### src/rtl/timer_pkg.sv
// Shared definitions for the timer scheduler: counter state codes, command
// opcodes, mode encoding, the controller FSM state type, and a helper that maps
// an FSM state onto the code presented to the interval counter.
package timer_pkg;

  // State codes presented on ctr_state.
  localparam logic [7:0] CtrReset = 8'd0;
  localparam logic [7:0] CtrRun   = 8'd1;
  localparam logic [7:0] CtrHalt  = 8'd2;

  // Command opcodes.
  localparam int unsigned OpNop         = 0;
  localparam int unsigned OpStart       = 1;
  localparam int unsigned OpStop        = 2;
  localparam int unsigned OpClear       = 3;
  localparam int unsigned OpSetInterval = 4;
  localparam int unsigned OpSetTarget   = 5;
  localparam int unsigned OpSetMode     = 6;
  localparam int unsigned OpRsvd        = 7;

  // Mode register encoding (cmd_data[0] of SET_MODE).
  localparam logic ModeOneShot  = 1'b0;
  localparam logic ModePeriodic = 1'b1;

  typedef enum logic [1:0] {
    StIdle,
    StRun,
    StHalt,
    StReload
  } timer_state_e;

  // RELOAD holds the counter in RESET for its single cycle, same as IDLE.
  function automatic logic [7:0] ctr_code(timer_state_e st);
    logic [7:0] code;
    case (st)
      StRun:   code = CtrRun;
      StHalt:  code = CtrHalt;
      default: code = CtrReset;
    endcase
    return code;
  endfunction

endpackage

### src/rtl/timer_match.sv
// Match detector: holds the match target and an edge-detect history flop, and
// raises match_o for one cycle each time the running count arrives at the target.
//   clk_i, rst_ni    clock, asynchronous active-low reset
//   run_i            controller is in RUN this cycle
//   target_we_i      load target_wdata_i into the target register
//   target_wdata_i   new target value
//   ctr_value_i      current count from the interval counter
//   match_o          combinational match pulse for this cycle
module timer_match (
  input  logic        clk_i,
  input  logic        rst_ni,
  input  logic        run_i,
  input  logic        target_we_i,
  input  logic [31:0] target_wdata_i,
  input  logic [31:0] ctr_value_i,
  output logic        match_o
);

  logic [31:0] target_q, target_d;
  logic        seen_q, seen_d;
  logic        equal;

  always_comb begin
    target_d = target_we_i ? target_wdata_i : target_q;
    equal    = (ctr_value_i == target_q);
    // History only records RUN cycles, so any cycle outside RUN clears it and the
    // first RUN cycle after entry sees a fresh edge.
    seen_d   = run_i && equal;
    // A zero target disables matching entirely.
    match_o  = run_i && (target_q != '0) && equal && !seen_q;
  end

  always_ff @(posedge clk_i or negedge rst_ni) begin
    if (!rst_ni) begin
      target_q <= '0;
      seen_q   <= 1'b0;
    end else begin
      target_q <= target_d;
      seen_q   <= seen_d;
    end
  end

endmodule

### src/rtl/timer_sched.sv
// Timer scheduler: command-driven controller for an external interval counter.
// Decodes START/STOP/CLEAR/SET_* commands, sequences IDLE/RUN/HALT/RELOAD, and
// counts target matches with a sticky interrupt. All outputs are registered.
//   clk, resetn              clock, asynchronous active-low reset
//   cmd_valid/ready/op/data  command handshake; cmd_err pulses on a rejected command
//   ctr_state, ctr_interval  control to the counter; ctr_value is its count
//   irq, irq_ack             sticky match interrupt and its clear
//   match_cnt                matches since last CLEAR (wrapping)
//   busy                     high in RUN or RELOAD
module timer_sched
  import timer_pkg::*;
#(
  parameter int unsigned CMD_W  = 3,
  parameter int unsigned MCNT_W = 16
) (
  input  logic              clk,
  input  logic              resetn,
  input  logic              cmd_valid,
  output logic              cmd_ready,
  input  logic [CMD_W-1:0]  cmd_op,
  input  logic [31:0]       cmd_data,
  output logic              cmd_err,
  output logic [7:0]        ctr_state,
  output logic [31:0]       ctr_interval,
  input  logic [31:0]       ctr_value,
  output logic              irq,
  input  logic              irq_ack,
  output logic [MCNT_W-1:0] match_cnt,
  output logic              busy
);

  timer_state_e      state_q, state_d;
  logic              cmd_ready_q, cmd_ready_d;
  logic              cmd_err_q, cmd_err_d;
  logic [7:0]        ctr_state_q, ctr_state_d;
  logic [31:0]       interval_q, interval_d;
  logic              mode_q, mode_d;
  logic              irq_q, irq_d;
  logic [MCNT_W-1:0] match_cnt_q, match_cnt_d;
  logic              busy_q, busy_d;

  logic cmd_acc;
  logic cfg_ok;
  logic target_we;
  logic match;

  timer_match u_match (
    .clk_i          (clk),
    .rst_ni         (resetn),
    .run_i          (state_q == StRun),
    .target_we_i    (target_we),
    .target_wdata_i (cmd_data),
    .ctr_value_i    (ctr_value),
    .match_o        (match)
  );

  always_comb begin
    state_d     = state_q;
    irq_d       = irq_q;
    match_cnt_d = match_cnt_q;
    interval_d  = interval_q;
    mode_d      = mode_q;
    cmd_err_d   = 1'b0;
    target_we   = 1'b0;
    cfg_ok      = (state_q == StIdle) || (state_q == StHalt);
    cmd_acc     = cmd_valid && cmd_ready_q;

    if (irq_ack) begin
      irq_d = 1'b0;
    end
    // A match outranks a simultaneous ack so no event is lost.
    if (match) begin
      irq_d       = 1'b1;
      match_cnt_d = match_cnt_q + MCNT_W'(1);
      state_d     = (mode_q == ModePeriodic) ? StReload : StHalt;
    end
    if (state_q == StReload) begin
      state_d = StRun;
    end

    // Commands are applied after the match so STOP/CLEAR win the transition.
    if (cmd_acc) begin
      case (cmd_op)
        CMD_W'(OpNop): ;
        CMD_W'(OpStart): begin
          if (cfg_ok) state_d = StRun;
        end
        CMD_W'(OpStop): begin
          if (state_q == StRun) state_d = StHalt;
        end
        CMD_W'(OpClear): begin
          state_d     = StIdle;
          irq_d       = 1'b0;
          match_cnt_d = '0;
        end
        CMD_W'(OpSetInterval): begin
          if (cfg_ok) interval_d = cmd_data;
          else        cmd_err_d  = 1'b1;
        end
        CMD_W'(OpSetTarget): begin
          if (cfg_ok) target_we = 1'b1;
          else        cmd_err_d = 1'b1;
        end
        CMD_W'(OpSetMode): begin
          if (cfg_ok) mode_d    = cmd_data[0];
          else        cmd_err_d = 1'b1;
        end
        CMD_W'(OpRsvd): cmd_err_d = 1'b1;
        default:        cmd_err_d = 1'b1;
      endcase
    end

    // Outputs are computed from the next state so they register alongside it.
    ctr_state_d = ctr_code(state_d);
    busy_d      = (state_d == StRun) || (state_d == StReload);
    cmd_ready_d = (state_d != StReload);
  end

  always_ff @(posedge clk or negedge resetn) begin
    if (!resetn) begin
      state_q     <= StIdle;
      cmd_ready_q <= 1'b1;
      cmd_err_q   <= 1'b0;
      ctr_state_q <= CtrReset;
      interval_q  <= '0;
      mode_q      <= ModeOneShot;
      irq_q       <= 1'b0;
      match_cnt_q <= '0;
      busy_q      <= 1'b0;
    end else begin
      state_q     <= state_d;
      cmd_ready_q <= cmd_ready_d;
      cmd_err_q   <= cmd_err_d;
      ctr_state_q <= ctr_state_d;
      interval_q  <= interval_d;
      mode_q      <= mode_d;
      irq_q       <= irq_d;
      match_cnt_q <= match_cnt_d;
      busy_q      <= busy_d;
    end
  end

  assign cmd_ready    = cmd_ready_q;
  assign cmd_err      = cmd_err_q;
  assign ctr_state    = ctr_state_q;
  assign ctr_interval = interval_q;
  assign irq          = irq_q;
  assign match_cnt    = match_cnt_q;
  assign busy         = busy_q;

endmodule

### config.mk
export PLATFORM = asap7
export DESIGN_NAME = timer_sched
export DESIGN_NICKNAME = d
export VERILOG_FILES = /design/src/rtl/timer_pkg.sv /design/src/rtl/timer_match.sv /design/src/rtl/timer_sched.sv
export SDC_FILE = /design/constraint.sdc
export NUM_CORES = 1
export LEC_CHECK = 0
export ABC_AREA = 1
export BUFFER_PORTS_ARGS = -buffer_cell BUFx2_ASAP7_75t_R
export CAP_MARGIN = 20
export CORE_MARGIN = 1.2
export CORE_UTILIZATION = 63
export CORNER = TC
export DETAILED_ROUTE_END_ITERATION = 12
export GPL_TIMING_DRIVEN = 0
export PLACE_DENSITY = 0.92
export SYNTH_ARGS = -nofsm -noshare
export SYNTH_HDL_FRONTEND = slang
export SYNTH_SLANG_ARGS = --single-unit
### constraint.sdc
# times in ps, capacitances in fF
create_clock -name clk -period 790 [get_ports clk]
set_clock_uncertainty 5 [all_clocks]
set_input_delay 158 -clock clk [delete_from_list [all_inputs] [get_ports clk]]
set_output_delay 158 -clock clk [all_outputs]
set_load 2 [all_outputs]
==> impl_metrics.csv, run 1 <==
group,metric,value,unit
status,status,"finished, final reports clean",
min_path,hold_path_class,"flip-flop to flip-flop",
final_layout,n_antenna_cell,0,
sta,finalCritPeriodShare,46.6,%
logic_synthesis,synth_simple_gate_area_share,39.4,%
placement,place_inst,1130,
sta,fmax,2710,MHz
logic_synthesis,synth_area,102,µm²
power,p_total,559,µW
sta,fin_setup_tns,0,ps
floorplan,fp-row-count,46,
routing,drt-wirelength-per-cell,1.82,µm
sta,tightest_slew,111,ps
cts,cts_resized,0,
power,vdd_drop_max,1.54,mV
final_layout,drive_above_1_share,28.3,%
grt,grt_pass1_wl,3300,µm
placement,hpwl,1750,µm
grt,grt_overflow,0,
floorplan,start_util,65.0,%
routing,wl,2090,µm
placement,post-place-ws,364,ps
logic_synthesis,synth_seq_cells,89,
logic_synthesis,synth.yosys.seq_area_share,32.9,%
cts,cts_tree,"built",
critical_path,critPathMaxStageDelay,79,ps
final_layout,post-route-util,76.5,%
logic_synthesis,yosysTopAreaCell,"DFFASRHQNx1",
power,powerDensity,4640,nW/µm²
sta,finalCriticalPeriod,369,ps
logic_synthesis,yosys.area_share.xor_xnor,8.92,%
logic_synthesis,synth_most_common_cell,"NOR2x1",
logic_synthesis,synth_comb_area_leader,"simple AND/OR/NAND/NOR gates",
critical_path,end_kind,"output port",
grt,grtUsageTotal,11.3,%
cts,clock_latency,67,ps
sta,setup_ws,421,ps
logic_synthesis,synthFlopType,"DFFASRHQNx1",
grt,grt_start_max_net_pins,46,
grt,grt_pass1_vias,7033,
job,drv_cap,0,
logic_synthesis,yosys.area.top_type_share,32.9,%
floorplan,coreArea,158,µm²
critical_path,crit_type,"flip-flop to output port",
critical_path,cpMaxStageDelayCell,"DFFASRHQNx1",
logic_synthesis,yosys_warnings,1,
routing,drtIter0Drc,123,
logic_synthesis,syn_avg_cell_area,0.125,µm²
logic_synthesis,synth_commonest_cells,"193 x NOR2x1, 150 x NAND2x1, 91 x INVx1",
logic_synthesis,async_flop_share,100,%
sta,rsz0062_at_grt,"false",
final_layout,fin_cells,1146,
cts,h-tree-depth,3,
logic_synthesis,synth_adder_area_share,0,%
critical_path,worstPathArrival,206,ps
sta,slew_viol_final,0,
sta,setup_viol,0,
logic_synthesis,synth.area.top_cells,"DFFASRHQNx1 33%, NOR2x1 16%, NAND2x1 13%",
routing,drtAntennaViolNets,0,
critical_path,crit_buf_inv,2,
logic_synthesis,synthDistinctLibCells,35,
floorplan,io_pins,131,
routing,dr.pass1.iters,4,
critical_path,worstPathRequired,627,ps
floorplan,dieArea,230,µm²
logic_synthesis,synth_compound_area_share,10.2,%
critical_path,cpLargestDelayFamily,"flip-flops",
cts,cts-root-buf,"BUFx4",
floorplan,die_w,15.2,µm
final_layout,area_growth,17.7,%
logic_synthesis,syn-instance-count,820,
cts,clk_pin_slew,26,ps
floorplan,die_h,15.2,µm
cts,clock_path_buffers,2,
power,p_leak,81.4,nW
sta,relSlewSlack,65.3,%
critical_path,crit_path_cell_trace,"INVx1 > BUFx2",
cts,clkSinkCount,89,
final_layout,num-nets-final,1120,
placement,gp_congestion,0.612,
critical_path,crit_fanout,4,
critical_path,cp-start-kind,"flip-flop",
cts,cts_hold_buf,0,
routing,post-route-drc-count,0,
routing,viasPerCell,6.33,
routing,vias,7254,
sta,hold_viol,0,
cts,cts_post_setup_buffers_inserted,0,
cts,cts_made_buffers,9,
placement,port_buffers,123,
## power by group
part           switching [mW]  internal [mW]
logic                   0.160          0.144
clock network          0.0459         0.0297
registers              0.0274          0.152
## metal layers
metal  vias to the layer above  track usage, %  wire (µm)
M1                        2845               -          -
M2                        3798            23.4        678
M3                         509            23.5       1040
M4                          98            3.57        235
M5                           4            5.00        136
M6                           0               0          0
M7                           -               0          0
## cell usage in the layout, fill, tap and decap left out, types with 4 or more instances in the layout
master         n
NOR2x1       193
NAND2x1      150
BUFx2        140
INVx1         91
DFFASRHQNx1   89
TIEHIx1       89
AO21x1        67
XNOR2x2       30
XOR2x2        27
AND2x2        26
AOI21x1       17
BUFx6f        13
OAI21x1       12
NAND3x1       12
BUFx3         10
NAND2x2        9
AND3x1         9
BUFx4          9
NOR2x2         8
NOR3x1         7
TIELOx1        6
OA21x2         5
AND4x1         4
## worst reg2reg max path: stages, from the launching register on
cell and delay, ps:
DFFASRHQNx1 89, XOR2x2 49, NAND2x1 21, INVx1 13, NAND2x1 13, NOR2x1 17, NAND3x2 25, NOR2x2 31
OAI21x1 27, NAND2x2 20, NAND2x2 14
## through the flow
step,instance area [µm²],hold slack (ps)
finish,121,51.6
floorplan,107,51.0
CTS,121,52.1
global route,121,54.3
global placement,118,52.7
detailed placement,119,53.3
## layout make-up
cell class                      instances  area [µm²]
Tie cell                               95        4.16
Sequential cell                        89        33.7
Tap cell                               92        2.68
Clock buffer                           12        1.24
Multi-Input combinational cell        591        60.0
Buffer                                 41        4.20
Timing Repair Buffer                  125        9.86
Clock inverter                          4       0.335
Fill cell                             855        37.0
Inverter                               97        4.40
## state kept, by name, indices dropped and copies added, names as in the netlist, 2 cells and up
name / flops
ctr_interval: 32
state_q: 2
ctr_state: 2
match_cnt: 16
u_match.target_q: 32
## logic make-up after synthesis
logic type,Yosys count
flops,89
compound gates,106
simple gates,428
other cells,2
xor+xnor,57
buf+inv,138
## path summary, 6_finish.rpt
path                                 startpoint                to  slack [ps]  cells after the start
max                                match_cnt[8]      match_cnt[8]         421                      2
min                                match_cnt[4]      match_cnt[4]          52                      1
max reg2reg                u_match.target_q[21]         cmd_ready         448                     10
min reg2reg                        match_cnt[4]      match_cnt[4]          52                      1
max in group asynchronous                resetn         cmd_ready         610                      2
min in group asynchronous                resetn  ctr_interval[24]          73                      1
No activity file was read; power rests on OpenSTA's default activity.
==> run 2, diff against run 1 <==
Settings changed: CORE_UTILIZATION 63 to 58, PLACE_DENSITY 0.92 to 0.86.
Clock period 790 ps to 350 ps, I/O delays scaled along.
==> impl_metrics.csv, run 2 (synthesis gave the netlist of run 1 again) <==
group,metric,value,unit
status,status,"finished, final reports clean",
routing,post-route-drc-count,0,
placement,placed_area,119,µm²
final_layout,post-route-util,71.0,%
min_path,hold_path_class,"primary input to flip-flop",
final_layout,drive_above_1_share,28.7,%
power,switching_share,42.5,%
floorplan,fp-row-count,48,
sta,rsz0062_at_grt,"false",
final_layout,n_antenna_cell,0,
final_layout,fin_cells,1156,
critical_path,critPathMaxStageDelay,82,ps
power,internal-power,734,µW
critical_path,crit_path_cell_trace,"NAND2x1 > NOR2x1 > NAND2x1 > NOR2x1 > INVx1 > OAI21x1 > NOR3x1 > NAND2x2 > INVx4 > NAND2x1 > AOI21x1",
sta,finalCritPeriodShare,95.7,%
placement,port_buffers,123,
sta,relSlewSlack,66.3,%
critical_path,cpMaxStageDelayCell,"DFFASRHQNx1",
final_layout,final_cell_mix,"193 x NOR2x1, 150 x NAND2x1, 141 x BUFx2",
floorplan,dieArea,246,µm²
critical_path,crit_cells,11,
routing,drtIter0Drc,101,
cts,clk_pin_slew,32,ps
min_path,min_path_cells,2,
cts,cts_tree,"built",
routing,wl,2070,µm
critical_path,crit_type,"flip-flop to flip-flop",
floorplan,die_w,15.7,µm
cts,cts_resized,0,
routing,wl_m4,223,µm
cts,clock_path_buffers,2,
critical_path,worstPathArrival,377,ps
power,pwr-share-clk,14.3,%
grt,grt_start_max_net_pins,47,
sta,slew_viol_final,0,
critical_path,worstPathRequired,392,ps
floorplan,coreArea,171,µm²
critical_path,cpMostUsedCell,"NAND2x1",
floorplan,die_h,15.7,µm
sta,fin_setup_tns,0,ps
critical_path,end_kind,"flip-flop",
cts,cts_made_buffers,9,
routing,top_layer,"M5",
routing,vias,7196,
critical_path,crit_fanout,7,
cts,cts-root-buf,"BUFx4",
sta,setup_viol,0,
routing,drt-wirelength-per-cell,1.79,µm
power,p_total,1.28,mW
placement,place_inst,1134,
routing,viasPerCell,6.22,
sta,finalCriticalPeriod,335,ps
placement,hpwl,1720,µm
floorplan,io_pins,131,
power,switchingPower,543,µW
sta,hold_viol,0,
placement,gp_congestion,0.608,
cts,h-tree-depth,3,
power,vdd_drop_max,3.14,mV
critical_path,rr_worst_depth,11,
grt,grtUsageTotal,10.5,%
final_layout,final_area,122,µm²
routing,drt-m2-wl,718,µm
power,combPwrFrac,54.3,%
routing,dr.pass1.iters,4,
sta,tightest_slew,108,ps
final_layout,layout.cells.most_common,"NOR2x1",
sta,fmax,2980,MHz
power,powerDensity,10500,nW/µm²
final_layout,area_growth,18.9,%
critical_path,cp-start-kind,"flip-flop",
routing,drtAntennaViolNets,0,
grt,grt_overflow,0,
critical_path,cpLargestDelayFamily,"simple AND/OR/NAND/NOR gates",
critical_path,crit_buf_inv,2,
cts,clkSinkCount,89,
power,sequentialPowerShare,31.5,%
final_layout,num-nets-final,1126,
routing,route.m3.wl,1010,µm
grt,grt_pass1_wl,3290,µm
power,p_leak,82.2,nW
cts,clock_latency,69,ps
grt,grt_pass1_vias,6881,
job,drv_cap,0,
floorplan,start_util,59.8,%
-- run 2: final cells by class --
type / count / area (µm²)
Buffer: 41 / 4.20
Sequential cell: 89 / 33.7
Timing Repair Buffer: 131 / 10.4
Fill cell: 931 / 49.7
Tap cell: 96 / 2.80
Inverter: 97 / 4.40
Tie cell: 95 / 4.16
Clock buffer: 10 / 0.991
Multi-Input combinational cell: 591 / 60.0
Clock inverter: 6 / 1.14
-- run 2: layer usage --
metal	up-vias	track usage, %
M1	2857	-
M2	3797	22.5
M3	452	21.3
M4	90	3.26
M5	0	4.12
M6	0	0
M7	-	0
-- run 2: timing repair --
item / in CTS / in global routing
endpoints found under the hold margin: 3 / 0
setup buffers: 0 / 4
endpoints found under the setup margin: 0 / 2
hold buffers: 2 / 0
-- run 2: power by group through the flow --
stage / Sequential [mW] / Combinational [mW] / Clock, mW
finish: 0.402 / 0.693 / 0.182
global route: 0.408 / 0.725 / 0.193
CTS: 0.404 / 0.686 / 0.184
detailed placement: 0.411 / 0.683 / 0
global placement: 0.411 / 0.673 / 0
floorplan: 0.404 / 0.568 / 0
-- run 2: through the flow --
stage | setup slack, ps | hold WS, ps
global placement | 14.8 | 52.5
CTS | 12.5 | 11.5
floorplan | 39.1 | 38.3
finish | 14.9 | 12.2
detailed placement | 12.2 | 53.4
global route | 0.509 | 7.14
-- run 2: worst paths after layout --
check | startpoint | end | slack, ps
worst max-delay path | u_match.target_q[29] | match_cnt[8] | 15
worst min-delay path | cmd_data[3] | ctr_interval[3] | 12
worst max register to register | u_match.target_q[29] | match_cnt[8] | 15
worst min register to register | match_cnt[4] | match_cnt[4] | 52
max in group asynchronous | resetn | cmd_ready | 256
min in group asynchronous | resetn | ctr_interval[22] | 20
==> run 3, diff against run 2 <==
Settings changed: CORE_UTILIZATION 58 to 56, SYNTH_HIERARCHICAL from default to 1, SYNTH_MINIMUM_KEEP_SIZE from default to 0.
==> impl_metrics.csv, run 3 <==
group,metric,value,unit
logic_synthesis,syn_avg_cell_area,0.143,µm²
critical_path,crit_start,"state_q[0]",
final_layout,n_antenna_cell,0,
final_layout,layout.cells.most_common,"BUFx2",
sta,fmax,2770,MHz
cts,cts_tree,"built",
logic_synthesis,syn-instance-count,524,
critical_path,worstPathRequired,393,ps
routing,dr.pass1.iters,4,
routing,drt-wirelength-per-cell,1.82,µm
routing,drtAntennaViolNets,0,
logic_synthesis,yosysTopAreaCell,"DFFASRHQNx1",
sta,setup_viol,13,
final_layout,fillers,673,
job,drv_cap,0,
critical_path,crit_fanout,6,
sta,rsz0062_at_grt,"true",
cts,cts_made_buffers,9,
final_layout,num-nets-final,860,
floorplan,coreArea,130,µm²
sta,slew_viol_final,0,
logic_synthesis,synth_area,75.2,µm²
cts,clk_pin_slew,25,ps
floorplan,start_util,57.6,%
power,p_total,1.03,mW
floorplan,die_h,14.0,µm
critical_path,endpoint,"match_cnt[7]",
power,vdd_drop_max,4.64,mV
routing,drtIter0Drc,106,
cts,cts-root-buf,"BUFx4",
min_path,hold_path_class,"primary input to asynchronous set/reset pin",
power,powerDensity,10700,nW/µm²
logic_synthesis,synth.area.top_cells,"DFFASRHQNx1 45%, NOR2x1 12%, NAND2x1 5.4%",
critical_path,worstPathArrival,405,ps
cts,clkSinkCount,89,
routing,wl,1590,µm
grt,grt_pass1_vias,5323,
grt,grt_overflow,0,
floorplan,io_pins,131,
routing,route.m3.wl,814,µm
status,violations,"negative setup slack",
status,status,"finished with violations",
logic_synthesis,synth.yosys.seq_area_share,44.9,%
logic_synthesis,synthFlopType,"DFFASRHQNx1",
floorplan,die_w,14.0,µm
grt,grtUsageTotal,10.3,%
logic_synthesis,synth_seq_cells,89,
placement,gp_congestion,0.591,
logic_synthesis,async_flop_share,100,%
placement,post-place-ws,-81.5,ps
routing,post-route-drc-count,0,
floorplan,fp-row-count,42,
sta,whs,14.2,ps
sta,relSlewSlack,78.5,%
routing,wl_m4,185,µm
sta,hold_viol,0,
logic_synthesis,yosys_warnings,33,
placement,hpwl,1260,µm
sta,finalCritPeriodShare,103,%
critical_path,cp-start-kind,"flip-flop",
floorplan,dieArea,196,µm²
critical_path,rr_worst_depth,15,
final_layout,drive_above_1_share,38.5,%
sta,finalCriticalPeriod,362,ps
final_layout,area_growth,28.5,%
routing,drt-m2-wl,508,µm
placement,port_buffers,123,
cts,clock_latency,65,ps
logic_synthesis,synthDistinctLibCells,35,
power,p_leak,70.1,nW
cts,h-tree-depth,3,
grt,grt_pass1_wl,2560,µm
cts,clock_path_buffers,2,
logic_synthesis,synth_commonest_cells,"101 x NOR2x1, 89 x DFFASRHQNx1, 68 x INVx1",
logic_synthesis,synth_most_common_cell,"NOR2x1",
grt,grt_start_max_net_pins,41,
critical_path,crit_type,"flip-flop to flip-flop",
critical_path,end_kind,"flip-flop",
logic_synthesis,yosys.area.top_type_share,44.9,%
routing,viasPerCell,6.11,
sta,tightest_slew,68.8,ps
critical_path,reg2reg_from,"state_q[0]",
routing,vias,5355,
critical_path,reg2reg_to,"match_cnt[7]",
final_layout,post-route-util,74.1,%
critical_path,reg2reg_slack,-12,ps
sta,setup_ws,-11.6,ps
final_layout,final_cell_mix,"135 x BUFx2, 100 x NOR2x1, 89 x DFFASRHQNx1, 89 x TIEHIx1, 63 x INVx1",
==> run 3: cell count changes after synthesis, moves of 7 or more <==
cell / previous run / this run
AND2x2: 26 / 11
AO21x1: 67 / 40
AO21x2: 0 / 28
AOI21x1: 17 / 9
BUFx2: 16 / 9
BUFx6f: 13 / 3
INVx1: 91 / 68
NAND2x1: 150 / 46
NOR2x1: 193 / 101
XNOR2x2: 30 / 0
XOR2x2: 27 / 8
==> run 3: how the worst min path moves through the flow <==
stage	to	slack, ps	depth (start not counted)
6_report	ctr_state[1]	14	2
5_1_grt	ctr_state[0]	12	2
4_1_cts	ctr_state[0]	14	2
3_5_place_dp	match_cnt[11]	64	1
3_3_place_gp	match_cnt[11]	64	1
2_1_floorplan	cmd_ready	38	0
==> run 3: area by class of cell <==
class | count | area (µm²) | share of cell area (%)
clock buffer | 14 | 1.49 | 1.54
buffer | 23 | 2.76 | 2.85
tap | 84 | 2.45 | 2.53
multi-input combinational | 337 | 35.7 | 36.9
tie | 95 | 4.16 | 4.30
timing repair buffer | 162 | 13.1 | 13.5
sequential | 89 | 33.7 | 34.9
inverter | 72 | 3.31 | 3.42
==> run 3: cell families (layout without fill, tap and decap cells) <==
group	Yosys count	count (layout)	synth area share, %
AO/OA/AOI/OAI	109	109	15.0
XOR/XNOR	8	8	1.71
buffers and inverters	95	271	7.95
flip-flops	89	89	44.9
other	3	95	0.175
AND/OR/NAND/NOR	220	220	30.3
==> run 3: report_power, final <==
part           internal (mW)  leakage [nW]  switching [mW]  total (mW)
registers              0.361          14.9          0.0888       0.449
clock network         0.0738          1.76          0.0951       0.169
logic                  0.226          53.4           0.189       0.415
total                  0.660          70.1           0.373        1.03
==> run 3: what timing repair did <==
action,CTS,global route
resized for setup,12,4
gates cloned,0,0
setup endpoints to repair,21,20
pin swaps,23,13
setup buffers,29,7
hold endpoints to repair,7,0
hold buffers,1,0
==> run 3: through the flow <==
step | instances | setup TNS [ps] | instance area, µm²
finish | 876 | -81.9 | 96.6
floorplan | 616 | -348 | 79.2
detailed placement | 825 | -927 | 91.3
global route | 876 | -394 | 96.6
global placement | 823 | -813 | 90.6
CTS | 869 | -136 | 95.9
==> run 3: worst max-delay path, cell delays in order, from the launching register on <==
cell and delay [ps]:
DFFASRHQNx1 68, INVx2 16, NAND2x2 14, INVx2 12
OA21x2 19, NAND2x1 12, NOR2x1 16, NAND3x1 27
NOR3x2 26, INVx3 15, NOR2x2 13, NAND2x2 20
NOR2x2 24, BUFx3 25, NOR2x1 10, AND2x2 21
==> run 3: layer usage <==
metal  part of all wire [%]  track usage (%)
M2                       32             20.1
M3                       51             21.7
M4                       12             4.27
M5                      5.3             4.38
M6                        0                0
M7                        0                0
